This run uses the ASAP7 PDK with modified .lib files. The gates' delay, capacitance and power values were changed, so the results differ from those of the original ASAP7. The other PDK files (.lef, .gds, wire RC) are unchanged.

<file path="src/rtl/mixcolumns_seq_if.sv">
// Handshake bundle for the sequential MixColumns stage: upstream state in,
// downstream result out, plus the busy status flag.
interface mixcolumns_seq_if #(parameter int NCOL = 4);
  logic                 in_valid;
  logic                 in_ready;
  logic [NCOL*32-1:0]   in_state;
  logic                 in_bypass;
  logic                 out_valid;
  logic                 out_ready;
  logic [NCOL*32-1:0]   out_state;
  logic                 busy;

  // Block side
  modport slave (
    input  in_valid, in_state, in_bypass, out_ready,
    output in_ready, out_valid, out_state, busy
  );

  // Driver / consumer side
  modport master (
    output in_valid, in_state, in_bypass, out_ready,
    input  in_ready, out_valid, out_state, busy
  );
endinterface

</file>
<file path="src/rtl/mixcolumns_seq.sv">
// Sequential AES MixColumns: one combinational column mixer is time-shared
// over the four columns of the buffered state, one column per cycle.
// Bypass (final round) skips the mixing and returns the state unchanged.

// One AES column through MixColumns, GF(2^8) mod 0x11B. Row r output is
// 2*b[r] ^ 3*b[r+1] ^ b[r+2] ^ b[r+3] (indices mod 4).
module mixcolumns_col (
  input  logic [31:0] i_col,
  output logic [31:0] o_col
);
  function automatic logic [7:0] xt(input logic [7:0] b);
    return {b[6:0], 1'b0} ^ (b[7] ? 8'h1b : 8'h00);
  endfunction

  logic [3:0][7:0] w_b;
  logic [3:0][7:0] w_c;

  assign w_b   = i_col;
  assign o_col = w_c;

  for (genvar r = 0; r < 4; r++) begin : g_row
    assign w_c[r] = xt(w_b[r]) ^ xt(w_b[(r+1)%4]) ^ w_b[(r+1)%4]
                  ^ w_b[(r+2)%4] ^ w_b[(r+3)%4];
  end
endmodule

module mixcolumns_seq #(
  parameter int NCOL = 4
) (
  input  logic                  clk,
  input  logic                  rst,
  mixcolumns_seq_if.slave       bus
);
  typedef enum logic [1:0] {S_IDLE, S_RUN, S_DONE} state_t;

  state_t                r_state;
  state_t                w_next;
  logic [1:0]            r_cnt;
  logic [NCOL-1:0][31:0] r_buf;
  logic [31:0]           w_col_in;
  logic [31:0]           w_col_out;

  // Column selected by the counter feeds the single shared mixer.
  assign w_col_in = r_buf[r_cnt];

  mixcolumns_col u_mix (
    .i_col (w_col_in),
    .o_col (w_col_out)
  );

  // Result is the buffer itself; only meaningful while out_valid is high.
  assign bus.out_state = r_buf;

  // Next-state and handshake outputs. Bypass is decided at the accept edge,
  // so it never needs to be stored.
  always_comb begin
    w_next        = r_state;
    bus.in_ready  = 1'b0;
    bus.out_valid = 1'b0;
    bus.busy      = 1'b0;
    case (r_state)
      S_IDLE: begin
        bus.in_ready = 1'b1;
        if (bus.in_valid) w_next = bus.in_bypass ? S_DONE : S_RUN;
      end
      S_RUN: begin
        bus.busy = 1'b1;
        if (r_cnt == 2'd3) w_next = S_DONE;
      end
      S_DONE: begin
        bus.busy      = 1'b1;
        bus.out_valid = 1'b1;
        if (bus.out_ready) w_next = S_IDLE;
      end
      default: w_next = S_IDLE;
    endcase
  end

  // State register, column counter and state buffer; reset wins over all.
  always_ff @(posedge clk) begin
    if (rst) begin
      r_state <= S_IDLE;
      r_cnt   <= 2'd0;
      r_buf   <= '0;
    end else begin
      r_state <= w_next;
      if (r_state == S_IDLE && bus.in_valid) begin
        r_buf <= bus.in_state;
        r_cnt <= 2'd0;
      end else if (r_state == S_RUN) begin
        r_buf[r_cnt] <= w_col_out;
        r_cnt        <= r_cnt + 2'd1;
      end
    end
  end
endmodule

</file>
<file path="src/flat_wrapper.sv">
// flat-port wrapper written by rule: the top's interface ports become plain ports
module mixcolumns_seq_flat 
#(
  parameter int NCOL = 4
)
  (clk, rst, bus_in_valid, bus_in_state, bus_in_bypass, bus_out_ready, bus_in_ready, bus_out_valid, bus_out_state, bus_busy);
  mixcolumns_seq_if #(.NCOL(NCOL)) bus_i ();
  input  logic clk;
  input  logic rst;
  input wire logic [$bits(bus_i.in_valid)-1:0] bus_in_valid;
  input wire logic [$bits(bus_i.in_state)-1:0] bus_in_state;
  input wire logic [$bits(bus_i.in_bypass)-1:0] bus_in_bypass;
  input wire logic [$bits(bus_i.out_ready)-1:0] bus_out_ready;
  output wire logic [$bits(bus_i.in_ready)-1:0] bus_in_ready;
  output wire logic [$bits(bus_i.out_valid)-1:0] bus_out_valid;
  output wire logic [$bits(bus_i.out_state)-1:0] bus_out_state;
  output wire logic [$bits(bus_i.busy)-1:0] bus_busy;
  assign bus_i.in_valid = bus_in_valid;
  assign bus_i.in_state = bus_in_state;
  assign bus_i.in_bypass = bus_in_bypass;
  assign bus_i.out_ready = bus_out_ready;
  assign bus_in_ready = bus_i.in_ready;
  assign bus_out_valid = bus_i.out_valid;
  assign bus_out_state = bus_i.out_state;
  assign bus_busy = bus_i.busy;
  mixcolumns_seq #(.NCOL(NCOL)) u_core (.clk(clk), .rst(rst), .bus(bus_i));
endmodule
</file>
<file path="config.mk">
export PLATFORM = asap7
export DESIGN_NAME = mixcolumns_seq_flat
export DESIGN_NICKNAME = d
export VERILOG_FILES = /design/src/rtl/mixcolumns_seq_if.sv /design/src/rtl/mixcolumns_seq.sv /design/src/flat_wrapper.sv
export SDC_FILE = /design/constraint.sdc
export NUM_CORES = 1
export LEC_CHECK = 0
export BUFFER_PORTS_ARGS = -buffer_cell BUFx2_ASAP7_75t_R
export CORE_MARGIN = 0.75
export CORE_UTILIZATION = 55
export CORNER = WC
export DETAILED_ROUTE_END_ITERATION = 16
export GPL_ROUTABILITY_DRIVEN = 0
export HOLD_SLACK_MARGIN = 10.0
export PLACE_DENSITY = 0.83
export RECOVER_POWER = 100
export SLEW_MARGIN = 20
export SYNTH_ARGS = -nofsm -noshare
export SYNTH_HDL_FRONTEND = slang
export SYNTH_SLANG_ARGS = --single-unit
export WC_NLDM_LIB_FILES = /design/modified/asap7sc7p5t_AO_RVT_SS_nldm_211120.lib /design/modified/asap7sc7p5t_INVBUF_RVT_SS_nldm_220122.lib /design/modified/asap7sc7p5t_OA_RVT_SS_nldm_211120.lib /design/modified/asap7sc7p5t_SIMPLE_RVT_SS_nldm_211120.lib /design/modified/asap7sc7p5t_SEQ_RVT_SS_nldm_220123.lib
</file>
<file path="constraint.sdc">
# times in ps, capacitances in fF
create_clock -name clk -period 400 [get_ports clk]
set_input_delay 60 -clock clk [delete_from_list [all_inputs] [get_ports clk]]
set_output_delay 60 -clock clk [all_outputs]
set_load 2 [all_outputs]
</file>
<file path="asap7_excerpts/config.mk">
# Excerpt of asap7/config.mk
# A value set with ?= is a default, which the design's own settings replace.
export DONT_USE_CELLS          = *x1p*_ASAP7* *xp*_ASAP7*
export DONT_USE_CELLS          += SDF* ICG*
export IO_PLACER_H             ?= M4
export IO_PLACER_V             ?= M5
export MIN_ROUTING_LAYER       ?= M2
export MIN_CLK_ROUTING_LAYER   ?= M4
export MAX_ROUTING_LAYER       ?= M7
</file>
<file path="asap7_excerpts/tech.lef">
# Excerpt of asap7/lef/asap7_tech_1x_201209.lef
LAYER M1
  TYPE ROUTING ;
  DIRECTION VERTICAL ;
  PITCH 0.036 ;
  WIDTH 0.018 ;
END M1
LAYER M2
  TYPE ROUTING ;
  DIRECTION HORIZONTAL ;
  WIDTH 0.018 ;
  PITCH 0.045 0.036 ;
END M2
LAYER M3
  TYPE ROUTING ;
  DIRECTION VERTICAL ;
  PITCH 0.036 ;
  WIDTH 0.018 ;
END M3
LAYER M4
  TYPE ROUTING ;
  DIRECTION HORIZONTAL ;
  PITCH 0.048 ;
  WIDTH 0.024 ;
END M4
LAYER M5
  TYPE ROUTING ;
  DIRECTION VERTICAL ;
  PITCH 0.048 ;
  WIDTH 0.024 ;
END M5
LAYER M6
  TYPE ROUTING ;
  DIRECTION HORIZONTAL ;
  PITCH 0.064 ;
  WIDTH 0.032 ;
END M6
LAYER M7
  TYPE ROUTING ;
  DIRECTION VERTICAL ;
  PITCH 0.064 ;
  WIDTH 0.032 ;
  TYPE ROUTING ;
  DIRECTION VERTICAL ;
END M7
# Excerpt of asap7/lef/asap7sc7p5t_28_R_1x_220121a.lef
SITE asap7sc7p5t
  CLASS CORE ;
  SIZE 0.054 BY 0.270 ;
END asap7sc7p5t
</file>
<file path="asap7_excerpts/setRC.tcl">
# Excerpt of asap7/setRC.tcl
# kohm/um and fF/um, for estimates until the routed wires are extracted.
set_layer_rc -layer M2 -resistance 4.62311E-02 -capacitance 1.84542E-01
set_layer_rc -layer M3 -resistance 3.63251E-02 -capacitance 1.53955E-01
set_layer_rc -layer M4 -resistance 2.03083E-02 -capacitance 1.89434E-01
set_layer_rc -layer M5 -resistance 1.93005E-02 -capacitance 1.71593E-01
set_layer_rc -layer M6 -resistance 1.18619E-02 -capacitance 1.76146E-01
set_layer_rc -layer M7 -resistance 1.25311E-02 -capacitance 1.47030E-01
set_wire_rc -signal -resistance 3.23151E-02 -capacitance 1.73323E-01
set_wire_rc -clock -resistance 5.13971E-02 -capacitance 1.44549E-01
</file>
<file path="asap7_excerpts/modified/cells.lib">
/* modified .lib: these are not the original PDK's values */
/* An excerpt, not the whole library; the values are the modified ones that the flow read. Cells:
   for some kinds of gate, the type with the most total area after synthesis of the first run. It
   also covers part of the worst setup path after layout of the first run. Delay tables are given
   for some arcs of that path, cut to the rows and columns near its slews and loads. Where several
   tables fit an arc's edges, the slowest sets its delay; tables that set no delay on this path are
   left out. Further tables are examples, with their first few index points only. All files have the
   units and conditions of the first. Other cells, attributes and tables are omitted. */
/* /design/modified/asap7sc7p5t_AO_RVT_SS_nldm_211120.lib (modified) */
library (asap7sc7p5t_AO_RVT_SS_nldm_211120) {
  delay_model : table_lookup;
  capacitive_load_unit (1,ff);
  leakage_power_unit : "1pW";
  time_unit : "1ps";
  voltage_unit : "1V";
  nom_voltage : 0.63;
  lu_table_template (delay_template_7x7_x1) {
    variable_1 : input_net_transition;
    variable_2 : total_output_net_capacitance;
  }
  cell (AO21x1_ASAP7_75t_R) {
    area : 0.08748;
    leakage_power () {
      value : 2138.06;
    }
    pin (Y) {
      direction : output;
      function : "(A1 * A2) + (B)";
      max_capacitance : 46.08;
      timing () {
        related_pin : "A1";
        timing_sense : positive_unate;
        timing_type : combinational;
        cell_rise (delay_template_7x7_x1) {
          index_1 ("5, 10, 20");
          index_2 ("0.72, 1.44");
          values ( \
            "20.1149, 24.3952", \
            "21.1443, 25.4271", \
            "23.1352, 27.3901" \
          );
        }
      }
    }
    pin (A1) {
      direction : input;
      capacitance : 0.401315;
    }
    pin (A2) {
      direction : input;
      capacitance : 0.412037;
    }
    pin (B) {
      direction : input;
      capacitance : 0.41273;
    }
  }
}
/* /design/modified/asap7sc7p5t_INVBUF_RVT_SS_nldm_220122.lib (modified) */
library (asap7sc7p5t_INVBUF_RVT_SS_nldm_211120) {
  lu_table_template (delay_template_7x7_x1) {
    variable_1 : input_net_transition;
    variable_2 : total_output_net_capacitance;
  }
  cell (BUFx2_ASAP7_75t_R) {
    area : 0.0729;
    leakage_power () {
      value : 2640.26;
    }
    pin (Y) {
      direction : output;
      function : "A";
      max_capacitance : 92.16;
      timing () {
        related_pin : "A";
        timing_sense : positive_unate;
        timing_type : combinational;
        cell_fall (delay_template_7x7_x1) {
          index_1 ("20, 40, 80");
          index_2 ("1.44, 2.88, 5.76, 11.52");
          values ( \
            "20.1046, 22.9403, 27.7594, 36.6056", \
            "24.3934, 27.2338, 32.0337, 40.7882", \
            "31.1625, 34.1911, 39.1758, 48.0701" \
          );
        }
      }
    }
    pin (A) {
      direction : input;
      capacitance : 0.511565;
    }
  }
  cell (INVx1_ASAP7_75t_R) {
    area : 0.04374;
    leakage_power () {
      value : 827.375;
    }
    pin (Y) {
      direction : output;
      function : "!A";
      max_capacitance : 46.08;
      timing () {
        related_pin : "A";
        timing_sense : negative_unate;
        timing_type : combinational;
        cell_rise (delay_template_7x7_x1) {
          index_1 ("5, 10, 20");
          index_2 ("0.72, 1.44");
          values ( \
            "8.14754, 11.9911", \
            "9.59851, 13.4686", \
            "12.4722, 16.4236" \
          );
        }
      }
    }
    pin (A) {
      direction : input;
      capacitance : 0.457225;
    }
  }
}
/* /design/modified/asap7sc7p5t_OA_RVT_SS_nldm_211120.lib (modified) */
library (asap7sc7p5t_OA_RVT_SS_nldm_211120) {
  lu_table_template (delay_template_7x7_x1) {
    variable_1 : input_net_transition;
    variable_2 : total_output_net_capacitance;
  }
  power_lut_template (power_template_7x7_x1) {
    variable_1 : input_transition_time;
    variable_2 : total_output_net_capacitance;
  }
  cell (OAI22x1_ASAP7_75t_R) {
    area : 0.1458;
    leakage_power () {
      value : 3252.33;
    }
    pin (Y) {
      direction : output;
      function : "(!A1 * !A2) + (!B1 * !B2)";
      max_capacitance : 46.08;
      timing () {
        related_pin : "A2";
        timing_sense : negative_unate;
        timing_type : combinational;
        when : "(!A1 * B1 * !B2)";
        cell_rise (delay_template_7x7_x1) {
          index_1 ("20, 40");
          index_2 ("0.72, 1.44");
          values ( \
            "10.8555, 13.5275", \
            "13.7409, 16.9376" \
          );
        }
      }
      internal_power () {
        related_pin : "B2";
        when : "(!A1 * A2 * !B1)";
        rise_power (power_template_7x7_x1) {
          index_1 ("5, 10, 20");
          index_2 ("0.72, 1.44, 2.88");
          values ( \
            "0.272682, 0.273546, 0.274316", \
            "0.269358, 0.269799, 0.271673", \
            "0.266577, 0.265635, 0.268758" \
          );
        }
      }
    }
    pin (A1) {
      direction : input;
      capacitance : 1.04556;
    }
    pin (A2) {
      direction : input;
      capacitance : 1.19228;
    }
    pin (B1) {
      direction : input;
      capacitance : 0.954184;
    }
    pin (B2) {
      direction : input;
      capacitance : 1.10078;
    }
  }
}
/* /design/modified/asap7sc7p5t_SIMPLE_RVT_SS_nldm_211120.lib (modified) */
library (asap7sc7p5t_SIMPLE_RVT_SS_nldm_211120) {
  lu_table_template (delay_template_7x7_x1) {
    variable_1 : input_net_transition;
    variable_2 : total_output_net_capacitance;
  }
  power_lut_template (power_template_7x7_x1) {
    variable_1 : input_transition_time;
    variable_2 : total_output_net_capacitance;
  }
  cell (AND2x2_ASAP7_75t_R) {
    area : 0.08748;
    leakage_power () {
      value : 2122.95;
    }
    pin (Y) {
      direction : output;
      function : "(A * B)";
      max_capacitance : 92.16;
      timing () {
        related_pin : "A";
        timing_sense : positive_unate;
        timing_type : combinational;
        cell_rise (delay_template_7x7_x1) {
          index_1 ("5, 10, 20");
          index_2 ("1.44, 2.88");
          values ( \
            "19.8321, 23.8087", \
            "20.8315, 24.8061", \
            "22.6675, 26.6297" \
          );
        }
      }
    }
    pin (A) {
      direction : input;
      capacitance : 0.492246;
    }
    pin (B) {
      direction : input;
      capacitance : 0.539427;
    }
  }
  cell (NAND2x1_ASAP7_75t_R) {
    area : 0.08748;
    leakage_power () {
      value : 1499.25;
    }
    pin (Y) {
      direction : output;
      function : "(!A) + (!B)";
      max_capacitance : 46.08;
      timing () {
        related_pin : "A";
        timing_sense : negative_unate;
        timing_type : combinational;
        cell_rise (delay_template_7x7_x1) {
          index_1 ("5, 10, 20");
          index_2 ("0.72, 1.44, 2.88");
          values ( \
            "11.3222, 14.9123, 21.9412", \
            "12.5658, 16.1867, 23.2448", \
            "15.2416, 18.8406, 25.8989" \
          );
        }
      }
      internal_power () {
        related_pin : "B";
        rise_power (power_template_7x7_x1) {
          index_1 ("5, 10");
          index_2 ("0.72, 1.44, 2.88");
          values ( \
            "0.119222, 0.122951, 0.125664", \
            "0.114326, 0.118995, 0.122229" \
          );
        }
      }
    }
    pin (A) {
      direction : input;
      capacitance : 0.693674;
    }
    pin (B) {
      direction : input;
      capacitance : 0.693333;
    }
  }
  cell (NOR2x1_ASAP7_75t_R) {
    area : 0.08748;
    pin (Y) {
      direction : output;
      function : "(!A * !B)";
      max_capacitance : 46.08;
      timing () {
        related_pin : "B";
        timing_sense : negative_unate;
        timing_type : combinational;
        cell_rise (delay_template_7x7_x1) {
          index_1 ("10, 20, 40");
          index_2 ("1.44, 2.88, 5.76, 11.52");
          values ( \
            "18.4448, 27.8445, 46.3972, 83.5354", \
            "21.4596, 30.9273, 49.4832, 86.3444", \
            "27.1305, 37.3299, 55.8692, 92.8464" \
          );
        }
      }
    }
    pin (A) {
      direction : input;
      capacitance : 0.921401;
    }
    pin (B) {
      direction : input;
      capacitance : 0.936541;
    }
  }
  cell (NOR2x2_ASAP7_75t_R) {
    area : 0.1458;
    leakage_power () {
      value : 4490.4;
    }
    pin (Y) {
      direction : output;
      function : "(!A * !B)";
      max_capacitance : 92.16;
    }
    pin (A) {
      direction : input;
      capacitance : 1.77393;
    }
    pin (B) {
      direction : input;
      capacitance : 1.88868;
    }
  }
  cell (OR3x1_ASAP7_75t_R) {
    area : 0.08748;
    leakage_power () {
      value : 2271.29;
    }
    pin (Y) {
      direction : output;
      function : "(A) + (B) + (C)";
      max_capacitance : 46.08;
      timing () {
        related_pin : "A";
        timing_sense : positive_unate;
        timing_type : combinational;
        cell_rise (delay_template_7x7_x1) {
          index_1 ("5, 10");
          index_2 ("0.72, 1.44");
          values ( \
            "10.7804, 13.5115", \
            "11.7578, 14.5023" \
          );
        }
      }
    }
    pin (A) {
      direction : input;
      capacitance : 0.417376;
    }
    pin (B) {
      direction : input;
      capacitance : 0.388286;
    }
    pin (C) {
      direction : input;
      capacitance : 0.388682;
    }
  }
  cell (XNOR2x1_ASAP7_75t_R) {
    area : 0.17496;
    leakage_power () {
      value : 3223.92;
    }
    pin (Y) {
      direction : output;
      function : "(A * B) + (!A * !B)";
      max_capacitance : 46.08;
      timing () {
        related_pin : "A";
        timing_sense : positive_unate;
        timing_type : combinational;
        when : "B";
        cell_rise (delay_template_7x7_x1) {
          index_1 ("20, 40");
          index_2 ("1.44, 2.88, 5.76");
          values ( \
            "23.9744, 27.702, 34.4437", \
            "28.2162, 31.9918, 38.6957" \
          );
        }
      }
      timing () {
        related_pin : "B";
        timing_sense : positive_unate;
        timing_type : combinational;
        when : "A";
        cell_rise (delay_template_7x7_x1) {
          index_1 ("20, 40, 80");
          index_2 ("1.44, 2.88");
          values ( \
            "23.763, 27.5628", \
            "27.013, 30.8324", \
            "32.3504, 36.2842" \
          );
        }
      }
    }
    pin (A) {
      direction : input;
      capacitance : 1.1702;
    }
    pin (B) {
      direction : input;
      capacitance : 1.17761;
    }
  }
}
/* /design/modified/asap7sc7p5t_SEQ_RVT_SS_nldm_220123.lib (modified) */
library (asap7sc7p5t_SEQ_RVT_SS_nldm_220123) {
  lu_table_template (delay_template_7x7) {
    variable_1 : input_net_transition;
    variable_2 : total_output_net_capacitance;
  }
  power_lut_template (passive_power_template_7x1) {
    variable_1 : input_transition_time;
  }
  cell (DFFHQNx1_ASAP7_75t_R) {
    area : 0.2916;
    leakage_power () {
      value : 6453.89;
    }
    pin (QN) {
      direction : output;
      function : "IQN";
      max_capacitance : 46.08;
    }
    pin (CLK) {
      direction : input;
      capacitance : 0.393041;
      internal_power () {
        when : "(!D * !QN)";
        fall_power (passive_power_template_7x1) {
          index_1 ("5, 10, 20");
          values ( \
            "0.352016, 0.350375, 0.34718" \
          );
        }
      }
    }
    pin (D) {
      direction : input;
      capacitance : 0.461759;
    }
    ff (IQN,IQNN) {
      clocked_on : "CLK";
      next_state : "!D";
    }
  }
  cell (DFFHQNx3_ASAP7_75t_R) {
    area : 0.32076;
    pin (QN) {
      direction : output;
      function : "IQN";
      max_capacitance : 92.16;
      timing () {
        related_pin : "CLK";
        timing_sense : non_unate;
        timing_type : rising_edge;
        cell_fall (delay_template_7x7) {
          index_1 ("10, 20");
          index_2 ("11.52, 23.04");
          values ( \
            "90.9421, 108.294", \
            "93.223, 110.545" \
          );
        }
      }
    }
    pin (CLK) {
      direction : input;
      capacitance : 0.393777;
    }
    pin (D) {
      direction : input;
      capacitance : 0.462035;
    }
    ff (IQN,IQNN) {
      clocked_on : "CLK";
      next_state : "!D";
    }
  }
}
</file>
Results with the modified .lib:
# Word level (Yosys, flattened, before mapping)
# Cells that the tools add are included.
# Widths: inputs -> output; s select.
word_totals:
  register_bits: 132
  latch_bits: 0
  ramBits: 0
  mem_bits_ro: 0
  in_bits: 133
  out_inout_bits: 131
  wordCells: 61
  mem_count: 0
op_classes:
  add_sub_neg: 1
  mul: 0
  div: 0
  magnitude_cmp: 2
  n_eq_ne: 6
  shifts: 0
  n_mux: 19
  n_bitwise: 20
  reduce_logical: 7
ops:
  columns: ["cell", "n"]
  rows:
  - ["$mux 128", 2]
  - ["$bwmux 128", 1]
  - ["$xor 8x8->8", 16]
  - ["$bmux 32 s2", 1]
  - ["$demux 32 s2", 1]
  - ["$mux 32", 2]
  - ["$xor 8x5->8", 4]
  - ["$mux 5", 4]
  - ["$mux 2", 4]
  - ["$pmux 2 s3", 1]
  - ["$eq 2x2->1 const B", 2]
  - ["$ne 2x2->1 const B", 2]
  - ["$reduce_or 2->1", 2]
  - ["$lt 2x3->1 const B", 1]
  - ["$mux 1", 3]
  - ["$reduce_and 3->1", 1]
  - ["$add 2x1->2 const B", 1]
  - ["$eq 2x1->1 const B", 1]
  - ["$ge 2x1->1 const B", 1]
  - ["$logic_and 1x1->1", 2]
  - ["$logic_not 2->1", 1]
  - ["$ne 2x1->1 const B", 1]
  - ["$reduce_bool 2->1", 1]

# Longest topological paths before layout
# Gate-level depths: netlist of the first run.
depth:
  word_depth: 11
  mapped_depth: 10
  ltp_nobuf: 7

# Cells and area by module
# Synthesis of the first run repeated with hierarchy kept, for this count alone.
unflattened:
  cells_unflattened: 1101
  area_unflattened_um2: 135.069
by_module_without_submodules:
  columns: ["module", "instances", "cells_per_inst", "area_each_um2", "seq_area_each_um2"]
  rows:
  - ["mixcolumns_seq", 1, 994, 117.238, 38.491]
  - ["mixcolumns_col", 1, 107, 17.831, 0.000]

# Worst setup path after synthesis of the first run
# Ideal clock, no wire load.
synth_timing:
  kind: "reg-to-reg"
  start: "register u_core.r_cnt[0]"
  end: "register u_core.r_buf, in the netlist u_core.bus.out_state[126]"
  setup_time_ps: 18.7
  arrival_time_ps: 273.6
  required_ps: 381.3
  path_slack_ps: 107.7
  stages_incl_launch_ff: 10
  n_path_buf: 3
  synth_period_minus_slack_ps: 292.3
  cell_sequence: "DFFHQNx1 BUFx6f BUFx12f BUFx3 OA211x2 NOR2x1 XNOR2x2 XNOR2x1 XNOR2x1 OAI22x1"
synth_between:
  elab_chain_cells: 10
  elab_cells_between_ends: 16
  classes_between: "order compare (2); mux (7); bitwise (6); reduce/logical (1)"
synth_rtl:
  columns: ["item", "line_no", "rtl"]
  rows:
  - ["start, declared", "mixcolumns_seq.sv:38", "logic [1:0] r_cnt;"]
  - ["start signal, assigned", "mixcolumns_seq.sv:92", "r_cnt <= r_cnt + 2'd1;"]
  - ["$bmux 32 s2", "mixcolumns_seq.sv:44", "assign w_col_in = r_buf[r_cnt];"]
  - ["$mux 32 (not written as such)", "mixcolumns_seq.sv:44", null]
  - ["$xor 8x5->8", "mixcolumns_seq.sv:12", "return {b[6:0], 1'b0} ^ (b[7] ? 8'h1b : 8'h00);"]
  - ["$xor 8x8->8 (2 in a row)", "mixcolumns_seq.sv:22", "assign w_c[r] = xt(w_b[r]) ^ xt(w_b[(r+1)%4]) ^ w_b[(r+1)%4]"]
  - ["$xor 8x8->8 (2 in a row)", "mixcolumns_seq.sv:23", "^ w_b[(r+2)%4] ^ w_b[(r+3)%4];"]
  - ["$bwmux 128 (*)", "mixcolumns_seq.sv:91", "r_buf[r_cnt] <= w_col_out;"]
  - ["$mux 128 (*)", "mixcolumns_seq.sv:90", "end else if (r_state == S_RUN) begin"]
  - ["$mux 128 (*)", "mixcolumns_seq.sv:87", "if (r_state == S_IDLE && bus.in_valid) begin"]
  - ["end signal, assigned", "mixcolumns_seq.sv:88", "r_buf <= bus.in_state;"]
  - ["end signal, assigned by index", "mixcolumns_seq.sv:91", null]
  - ["end, declared", "mixcolumns_seq.sv:39", "logic [NCOL-1:0][31:0] r_buf;"]
# Mark *: on every way between the ends. The rest lies on a longest branch, timed or not. The select of a mux whose other input is x is not followed.
# A chain may end at the register's enable or synchronous reset.

# Worst setup path after layout of the first run
layout_timing:
  start: "register u_core.r_cnt[0]"
  end: "register u_core.r_buf, in the netlist u_core.bus.out_state[9]"
layout_between:
  elab_chain_cells: 11
  elab_cells_between_ends: 18
  classes_between: "order compare (2); mux (9); bitwise (6); reduce/logical (1)"
layout_rtl:
  columns: ["item", "line_no"]
  rows:
  - ["$bmux 32 s2", "mixcolumns_seq.sv:44"]
  - ["$mux 32 (not written as such)", "mixcolumns_seq.sv:44"]
  - ["$mux 5", "mixcolumns_seq.sv:12"]
  - ["$xor 8x5->8", "mixcolumns_seq.sv:12"]
  - ["$xor 8x8->8 (2 in a row)", "mixcolumns_seq.sv:22"]
  - ["$xor 8x8->8 (2 in a row)", "mixcolumns_seq.sv:23"]
  - ["$bwmux 128 (*)", "mixcolumns_seq.sv:91"]
  - ["$mux 128 (*)", "mixcolumns_seq.sv:90"]
  - ["$mux 128 (*)", "mixcolumns_seq.sv:87"]
# Marked as above.

# Cells and area after synthesis of the first run, for the excerpt's cell types
synth_cell_usage:
  columns: ["lib_cell", "n", "area_um2"]
  rows:
  - ["DFFHQNx1", 132, 38.491]
  - ["OAI22x1", 129, 18.808]
  - ["NAND2x1", 179, 15.659]
  - ["XNOR2x1", 60, 10.498]
  - ["INVx1", 145, 6.342]
  - ["BUFx2", 71, 5.176]
  - ["NOR2x2", 23, 3.353]
  - ["OR3x1", 17, 1.487]
  - ["NOR2x1", 12, 1.050]
  - ["AO21x1", 6, 0.525]
  - ["AND2x2", 4, 0.350]
  - ["other types (19)", 267, 31.245]
  - ["all cells", 1045, 132.984]

# Slew, load and delay along the final worst setup path of the first run
# Extracted parasitics: loads include the wires, and delays are computed at the effective capacitance, not at the whole load.
layout_launch:
  kind: "reg-to-reg"
  launch_clock_arrival_ps: 71.8
layout_arcs:
  columns: ["lib_cell", "pins", "edges", "input_wire_delay_ps", "input_slew_ps", "fanout", "load_fF", "arc_delay_ps"]
  rows:
  - ["DFFHQNx3", "CLK -> QN", "rise -> fall", 0.0, 12.1, 18, 13.94, 94.3]
  - ["BUFx6f", "A -> Y", "fall -> fall", 3.0, 61.5, 27, 19.48, 32.7]
  - ["BUFx2", "A -> Y", "fall -> fall", 2.4, 29.2, 7, 5.04, 28.3]
  - ["OA211x2", "A1 -> Y", "fall -> fall", 0.6, 20.8, 1, 1.10, 28.0]
  - ["NOR2x1", "B -> Y", "fall -> rise", 0.1, 12.4, 3, 4.60, 39.1]
  - ["XNOR2x1", "B -> Y", "rise -> rise", 1.2, 74.5, 2, 2.87, 35.4]
  - ["XNOR2x1", "A -> Y", "rise -> rise", 0.4, 39.3, 2, 1.84, 29.1]
  - ["XNOR2x2", "A -> Y", "rise -> fall", 0.2, 27.4, 4, 5.14, 47.9]
  - ["OAI22x1", "A2 -> Y", "fall -> rise", 0.7, 26.6, 1, 0.82, 12.2]
layout_path_end:
  arrival_time_ps: 427.6
  required_ps: 453.2
  path_slack_ps: 25.6

Results with the modified .lib:
==> flow_summary_export.csv, run 1 <==
group,metric,value,unit
run_status,status,"finished, final reports clean",
clock_network,ctsResizeCount,0,
final_layout,drive_gt1_frac,0.456,
floorplan,ios,264,
synthesis,synth_cells,1045,
synthesis,synth_nets,1178,
setup_path,cp-start-kind,"flop",
floorplan,rows,57,
sta,fmax,2670,MHz
routing,drc,0,
setup_path,crit_required,453,ps
floorplan,die-area,291,sq um
sta,worst_pin_slew,220,ps
hold_path,hold_path.class,"input port to flop",
global_route,grt_pass1_vias,9711,
synthesis,async_reset_ff_frac,0,
sta,slew_violations,0,
global_route,grt_pass1_wl,5070,um
setup_path,criticalPathCategory,"flop to flop",
clock_network,cts_setup_buffers,0,
synthesis,ys_ff_latch,132,
power,leakage,2890,nW
power,vdd_ir_drop_max,0.00371,V
synthesis,synth.area.top_cells,"DFFHQNx1 (29%), OAI22x1 (14%), NAND2x1 (12%), OA21x2 (10%), XNOR2x1 (7.9%)",
setup_path,reg2reg_depth,8,
floorplan,core,239,sq um
routing,m2_length,1180,um
clock_network,cts_buffers,17,
power,power_density,8580,nW/um^2
synthesis,yosys.area.top_type,"DFFHQNx1",
hold_path,min_path_cells,4,
routing,via_count,10475,
sta,tns,0,ps
setup_path,cp_max_fo,27,
clock_network,cts_sinks,132,
clock_network,clockBufferDepth,2,
routing,totalWireLength,3410,um
synthesis,synth_cell_types,30,
sta,rsz0062_at_grt,"no",
setup_path,crit_path_end_kind,"flop",
final_layout,nets,1404,
setup_path,r2r_slack,26,ps
sta,final-setup-viol-count,0,
setup_path,cp_data_arrival_time,428,ps
synthesis,yosysWarnings,1,
sta,fin_crit,374,ps
flow_run,max_cap_viol_count,0,
clock_network,cts_tree,"built",
placement,dp_hpwl,2540,um
floorplan,die_w,17.0,um
routing,routed_via_density,7.49,
routing,dr.pass1.iters,4,
floorplan,die_h,17.0,um
synthesis,synth_ff_type,"DFFHQNx1",
clock_network,clk_pin_slew,12,ps
synthesis,yosysMostFrequentCell,"NAND2x1",
global_route,grt_start_max_net_pins,67,
global_route,grt.overflow.total,0,
floorplan,start_util,0.558,
sta,maxSlewHeadroom,0.313,
synthesis,yosysSeqAreaShare,0.289,
sta,finalHoldViolations,0,
clock_network,holdBufCountCts,0,
synthesis,netlist_area,133,sq um
synthesis,synth_common_cells,"NAND2x1 (179), INVx1 (145), DFFHQNx1 (132)",
synthesis,synth.avg_cell_area,0.127,sq um
global_route,grt_use_total,0.142,
sta,skew,6.58,ps
clock_network,htreeDepth,4,
final_layout,antenna_cells,0,
sta,holdWs,18.4,ps
routing,ant_nets,0,
synthesis,yosysTopAreaCellShare,0.289,
final_layout,syn2layout_area_growth,18.1,%
sta,fin_crit_sh,0.936,
placement,port_buffers,263,
routing,wire_per_inst,2.44,um
clock_network,cts-root-buf,"BUFx4",
routing,drt_iter0_markers,245,
final_layout,stdcell_count,1398,
routing,route.m4.wl,507,um
clock_network,insertion_delay,73,ps
placement,dp.cells,1366,
routing,m3_length,1610,um
==> cell families after synthesis <==
group,share of synthesized area
XOR/XNOR,0.137
buffers and inverters,0.0993
flip-flops,0.289
AO/OA/AOI/OAI,0.304
AND/OR/NAND/NOR,0.170
==> routing by layer <==
layer / share of wire / up-vias / GRT usage
M3: 0.47 / 953 / 0.281
M1: - / 3820 / -
M4: 0.15 / 162 / 0.0474
M6: 0 / 0 / 0
M2: 0.35 / 5540 / 0.334
M5: 0.033 / 0 / 0.0295
M7: 0 / - / 0
==> stage by stage <==
step / instance area [sq um] / setup WS (ps) / total power, mW / utilization
after global placement: 152 / 53.9 / 0.983 / 0.635
after CTS: 158 / 47.3 / 1.35 / 0.660
after floorplan: 133 / 108 / 0.859 / -
final: 157 / 25.6 / 1.35 / 0.658
after global routing: 157 / 17.5 / 1.38 / 0.658
after detailed placement: 152 / 50.2 / 0.987 / 0.635
==> final cells by class <==
| type | instances | area, sq um |
|---|---|---|
| clock buffer | 24 | 5.00 |
| clock inverter | 8 | 0.962 |
| fill | 1296 | 81.5 |
| inverter | 146 | 6.40 |
| multi-input combinational | 683 | 80.9 |
| sequential | 132 | 38.5 |
| tap | 114 | 3.32 |
| timing repair buffer | 291 | 21.9 |
==> placed cells by master, fill, tap and decap left out, drive strengths merged, types with 2 or more instances in the layout <==
cell    count
XNOR2      93
AND2        4
AO21        7
OR2         3
OAI22     129
NOR2       35
XOR2       15
OA211      61
DFFHQN    132
NAND2     179
OAI21       2
INV       153
AND3        2
OA21      131
BUF       315
OR3        17
==> path summary, 6_finish.rpt <==
| path | from | end |
|---|---|---|
| worst max-delay path | u_core.r_cnt[0] | u_core.bus.out_state[9] |
| worst min-delay path | bus_in_state[65] | u_core.bus.out_state[65] |
| worst max register to register | u_core.r_cnt[0] | u_core.bus.out_state[9] |
| worst min register to register | u_core.bus.out_state[126] | u_core.bus.out_state[126] |
==> flip-flops by register name (all words and copies together) (netlist names) <==
name,flops
u_core.r_state,2
u_core.r_cnt,2
u_core.bus.out_state,128
==> worst max-delay path, cell delays in order (launching register included) <==
cell	delay, ps
DFFHQNx3	94
BUFx6f	33
BUFx2	28
OA211x2	28
NOR2x1	39
XNOR2x1	35
XNOR2x1	29
XNOR2x2	48
OAI22x1	12
==> where the power goes <==
group / total (mW) / internal, mW / switching, mW / leakage (nW)
sequential: 0.303 / 0.279 / 0.0236 / 737
clock: 0.362 / 0.240 / 0.122 / 160
combinational: 0.683 / 0.266 / 0.415 / 2000
(Power assumes the default switching activity.)
==> inputs of run 2 (changes only) <==
--- a/config.mk
+++ b/config.mk
@@ -5,14 +5,14 @@
 export SDC_FILE = /design/constraint.sdc
 export NUM_CORES = 1
 export LEC_CHECK = 0
-export BUFFER_PORTS_ARGS = -buffer_cell BUFx2_ASAP7_75t_R
-export CORE_MARGIN = 0.75
-export CORE_UTILIZATION = 55
+export CORE_MARGIN = 1
+export CORE_UTILIZATION = 64
 export CORNER = WC
 export DETAILED_ROUTE_END_ITERATION = 16
+export DONT_BUFFER_PORTS = 1
 export GPL_ROUTABILITY_DRIVEN = 0
 export HOLD_SLACK_MARGIN = 10.0
-export PLACE_DENSITY = 0.83
+export PLACE_DENSITY = 0.82
 export RECOVER_POWER = 100
 export SLEW_MARGIN = 20
 export SYNTH_ARGS = -nofsm -noshare
Results with the modified .lib:
==> run 2 against run 1 <==
Effect of this change:
- clock-buffer cell count unchanged
- cell count decreased by 9.7%
- worst hold slack worse by 3.0 ps
- critical path depth up 1
- utilization grew 6.3 points
- via count shrank 3.8%
- clock power grew 7.2%
- sequential share of layout area grew 1.4 points
- critical path type unchanged
- critical endpoint is now u_core.bus.out_state[91]
- largest power group unchanged
==> flow_summary_export.csv, run 2 (synthesis results as in run 1) <==
group,metric,value,unit
global_route,grt_pass1_wl,4980,um
setup_path,cp_data_arrival_time,423,ps
power,power.total,1.34,mW
sta,holdWs,15.4,ps
setup_path,reg2reg_from,"u_core.r_cnt[0]",
sta,worst_pin_slew,219,ps
sta,finalWorstSetupSlack,30.2,ps
power,p_int,783,uW
sta,skew,7.72,ps
power,leakage,2620,nW
sta,tns,0,ps
setup_path,cpMostUsedCell,"XNOR2x1",
power,clock_power_share,0.289,
setup_path,critPathMaxStageDelay,70,ps
setup_path,crit_path_end_kind,"flop",
final_layout,multi_input_area,80.8,sq um
final_layout,nets,1278,
global_route,grt_start_max_net_pins,130,
sta,finalHoldViolations,0,
run_status,status,"finished, final reports clean",
setup_path,slowest_stage,"DFFHQNx3",
setup_path,cp_max_fo,25,
routing,ant_nets,0,
power,power_density,9060,nW/um^2
power,combPwrFrac,0.487,
global_route,grt.overflow.total,0,
clock_network,htreeDepth,4,
routing,drc,0,
floorplan,die_w,16.4,um
final_layout,drive_gt1_frac,0.396,
setup_path,cp_top_family,"XOR/XNOR gates",
power,switchingPower,558,uW
power,vdd_ir_drop_max,0.00406,V
final_layout,final_cell_mix,"NAND2x1 (179), BUFx2 (153), INVx1 (145), OA21x2 (131), DFFHQNx1 (131)",
setup_path,crit_required,453,ps
final_layout,final_common_cell,"NAND2x1",
floorplan,rows,53,
final_layout,antenna_cells,0,
clock_network,cts_tree,"built",
clock_network,cts_buffers,17,
routing,drt_iter0_markers,173,
global_route,grt_use_total,0.150,
placement,port_buffers,0,
floorplan,ios,264,
routing,wire_per_inst,2.70,um
floorplan,die_h,16.4,um
clock_network,cts-root-buf,"BUFx4",
hold_path,hold_path.class,"input port to flop",
routing,via_count,10079,
routing,routed_via_density,7.98,
sta,rsz0062_at_grt,"no",
hold_path,min_from,"bus_in_valid",
sta,slew_violations,0,
routing,dr.pass1.iters,4,
floorplan,core,206,sq um
flow_run,max_cap_viol_count,0,
floorplan,start_util,0.647,
final_layout,syn2layout_area_growth,11.5,%
sta,fmax,2700,MHz
power,p_sw_frac,0.415,
clock_network,clk_pin_slew,13,ps
power,seq_power_share,0.225,
sta,final-setup-viol-count,0,
sta,maxSlewHeadroom,0.315,
setup_path,cp-start-kind,"flop",
final_layout,nFillCells,1041,
final_layout,regArea,38.5,sq um
clock_network,insertion_delay,74,ps
clock_network,clockBufferDepth,2,
sta,fin_crit,370,ps
routing,totalWireLength,3410,um
floorplan,die-area,269,sq um
clock_network,cts_sinks,132,
setup_path,startpoint,"u_core.r_cnt[0]",
final_layout,largest_register_ffs,128,
setup_path,worstPathCellList,"BUFx6f, BUFx2, NAND2x1, OA211x2, NOR2x1, XNOR2x2, XNOR2x1, XNOR2x1, OAI22x1",
global_route,grt_pass1_vias,9214,
sta,fin_crit_sh,0.925,
setup_path,path_buf_inv,2,
placement,dp_hpwl,2370,um
placement,pre_cts_slack,54.2,ps
setup_path,criticalPathCategory,"flop to flop",
==> run 2: worst min-delay path, cell delays in order <==
cell	delay, ps
OA21x2	16
OAI22x1	5
AND2x2	18
==> run 2: worst paths after layout <==
path                            slack [ps]  depth (start not counted)                       end
worst max-delay path                    30                          9  u_core.bus.out_state[91]
worst min-delay path                    15                          3           u_core.r_cnt[1]
worst max register to register          30                          9  u_core.bus.out_state[91]
worst min register to register          57                          2  u_core.bus.out_state[62]
==> run 2: per-stage QoR <==
| stage | util | cell area [sq um] | std cells |
|---|---|---|---|
| after floorplan | - | 133 | 1045 |
| after global placement | 0.642 | 132 | 1096 |
| after detailed placement | 0.642 | 132 | 1096 |
| after CTS | 0.719 | 148 | 1257 |
| after global routing | 0.722 | 148 | 1263 |
| final | 0.722 | 148 | 1263 |
==> run 2: area by class of cell <==
| class | instances | share of cell area |
|---|---|---|
| Clock buffer | 24 | 0.0367 |
| Clock inverter | 7 | 0.00580 |
| Inverter | 146 | 0.0431 |
| Sequential cell | 132 | 0.260 |
| Tap cell | 106 | 0.0208 |
| Multi-Input combinational cell | 683 | 0.545 |
| Timing Repair Buffer | 165 | 0.0893 |
==> run 2: layer usage <==
layer	share of wire	GRT usage	wire length [um]
M5	0.050	0.0446	171
M3	0.48	0.305	1640
M6	0	0	0
M7	0	0	0
M4	0.16	0.0574	531
M2	0.31	0.326	1070
==> run 2: power by group through the flow <==
stage	Sequential (mW)	Combinational (mW)	Clock, mW
global route	0.304	0.679	0.397
CTS	0.302	0.653	0.386
global placement	0.306	0.617	0
detailed placement	0.306	0.622	0
floorplan	0.301	0.558	0
finish	0.302	0.654	0.388
==> run 2: timing repair <==
action | in CTS | in global routing
setup buffers | 0 | 0
hold buffers | 130 | 4
hold endpoints to repair | 129 | 7
setup endpoints to repair | 0 | 0
==> inputs of run 3 (changes only) <==
--- a/config.mk
+++ b/config.mk
@@ -5,6 +5,7 @@
 export SDC_FILE = /design/constraint.sdc
 export NUM_CORES = 1
 export LEC_CHECK = 0
+export CORE_ASPECT_RATIO = 1.1
 export CORE_MARGIN = 1
 export CORE_UTILIZATION = 64
 export CORNER = WC
Results with the modified .lib:
==> run 3 against run 2 <==
Effect of this change:
- critical path depth is 1 lower
- cell count decreased by 0.24%
- combinational power decreased by 1%
- clock power is 16% lower
- worst hold slack better by 1.9 ps
- die area barely moved
- largest cell class unchanged
- critical endpoint is now u_core.bus.out_state[73]
- design area fell by 1.3%
==> flow_summary_export.csv, run 3 (synthesis results as in run 1) <==
group,metric,value,unit
final_layout,syn2layout_area_growth,10.1,%
sta,fmax,2670,MHz
global_route,grt.overflow.total,0,
sta,rsz0062_at_grt,"no",
global_route,grt_use_total,0.148,
power,p_sw_frac,0.428,
power,p_int,726,uW
sta,worst_pin_slew,221,ps
clock_network,cts-root-buf,"BUFx4",
final_layout,stdcell_count,1260,
clock_network,holdBufCountCts,121,
routing,totalWireLength,3350,um
clock_network,clk_pin_slew,12,ps
sta,final-setup-viol-count,0,
placement,dp_hpwl,2360,um
routing,drt_iter0_markers,261,
sta,fin_crit,374,ps
power,power_density,8710,nW/um^2
routing,ant_nets,0,
hold_path,hold_path.class,"input port to flop",
global_route,grt_pass1_wl,5040,um
clock_network,cts_sinks,132,
floorplan,start_util,0.653,
final_layout,antenna_cells,0,
sta,finalHoldViolations,0,
placement,dp.cells,1098,
routing,dr.pass1.iters,4,
flow_run,max_cap_viol_count,0,
setup_path,crit_path_end_kind,"flop",
power,vdd_ir_drop_max,0.00439,V
setup_path,criticalPathCategory,"flop to flop",
power,seq_power_share,0.238,
final_layout,largest_register_ffs,128,
power,combPwrFrac,0.508,
power,power.total,1.27,mW
floorplan,rows,55,
final_layout,final_common_cell,"NAND2x1",
final_layout,final_area,146,sq um
sta,skew,4.99,ps
clock_network,cts_tree,"built",
routing,wire_per_inst,2.66,um
global_route,grt_pass1_vias,9105,
sta,slew_violations,0,
final_layout,final_cell_mix,"NAND2x1 (179), BUFx2 (151), INVx1 (147), OA21x2 (131), DFFHQNx1 (131)",
clock_network,cts_buffers,17,
placement,postPlaceCellArea,132,sq um
final_layout,nFillCells,1056,
placement,port_buffers,0,
clock_network,htreeDepth,4,
global_route,grt_start_max_net_pins,100,
setup_path,cp_max_fo,23,
floorplan,ios,264,
clock_network,insertion_delay,71,ps
setup_path,cp-start-kind,"flop",
sta,maxSlewHeadroom,0.310,
floorplan,die-area,270,sq um
run_status,status,"finished, final reports clean",
sta,fin_crit_sh,0.935,
sta,tns,0,ps
setup_path,cp_data_arrival_time,427,ps
floorplan,die_w,15.7,um
routing,routed_via_density,7.86,
final_layout,fin_util,0.719,
power,leakage,2560,nW
floorplan,core,204,sq um
power,clock_power_share,0.255,
clock_network,clockBufferDepth,2,
clock_network,cts_setup_buffers,0,
final_layout,nets,1272,
routing,drc,0,
routing,via_count,9899,
floorplan,die_h,17.1,um
power,switchingPower,546,uW
setup_path,crit_required,453,ps
final_layout,drive_gt1_frac,0.392,
[run 3: worst max-delay path, cell delays in order, from the launching register on]
cell and delay, ps:
DFFHQNx3 90, BUFx2 49, NAND2x1 14, OA211x2 29, NOR2x1 43, XNOR2x1 38, XNOR2x1 28, XNOR2x2 48
OAI22x1 12
[run 3: metal layers]
metal | up-vias | wire length [um] | track usage | part of all wire
M1 | 3550 | - | - | -
M2 | 5263 | 1080 | 0.333 | 0.32
M3 | 919 | 1610 | 0.295 | 0.48
M4 | 167 | 511 | 0.0554 | 0.15
M5 | 0 | 147 | 0.0419 | 0.044
M6 | 0 | 0 | 0 | 0
M7 | - | 0 | 0 | 0
[run 3: through the flow]
stage	hold WS (ps)	setup WS (ps)
floorplan	55.5	108
global placement	57.0	53.6
detailed placement	57.1	49.6
CTS	10.4	48.0
global route	12.8	17.2
finish	17.3	26.1
[run 3: area by class of cell]
cell class,instances,area [sq um],area share
Clock buffer,22,4.39,0.0300
Tap cell,110,3.21,0.0219
Clock inverter,8,0.656,0.00448
Timing Repair Buffer,159,12.3,0.0840
Multi-Input combinational cell,683,80.9,0.553
Sequential cell,132,38.5,0.263
Inverter,146,6.40,0.0437
[run 3: power groups by stage]
stage          logic, mW  clock network [mW]  registers [mW]
2_1_floorplan      0.558                   0           0.301
3_3_place_gp       0.614                   0           0.307
3_5_place_dp       0.616                   0           0.307
4_1_cts            0.646               0.325           0.303
5_1_grt            0.673               0.336           0.304
6_report           0.647               0.325           0.303
[run 3: final timing paths]
| path | startpoint | end | slack (ps) | depth (start not counted) |
|---|---|---|---|---|
| worst max-delay path | u_core.r_cnt[0] | u_core.bus.out_state[73] | 26 | 8 |
| worst min-delay path | bus_in_valid | u_core.r_state[0] | 17 | 2 |
| worst max register to register | u_core.r_cnt[0] | u_core.bus.out_state[73] | 26 | 8 |
| worst min register to register | u_core.bus.out_state[62] | u_core.bus.out_state[62] | 58 | 2 |
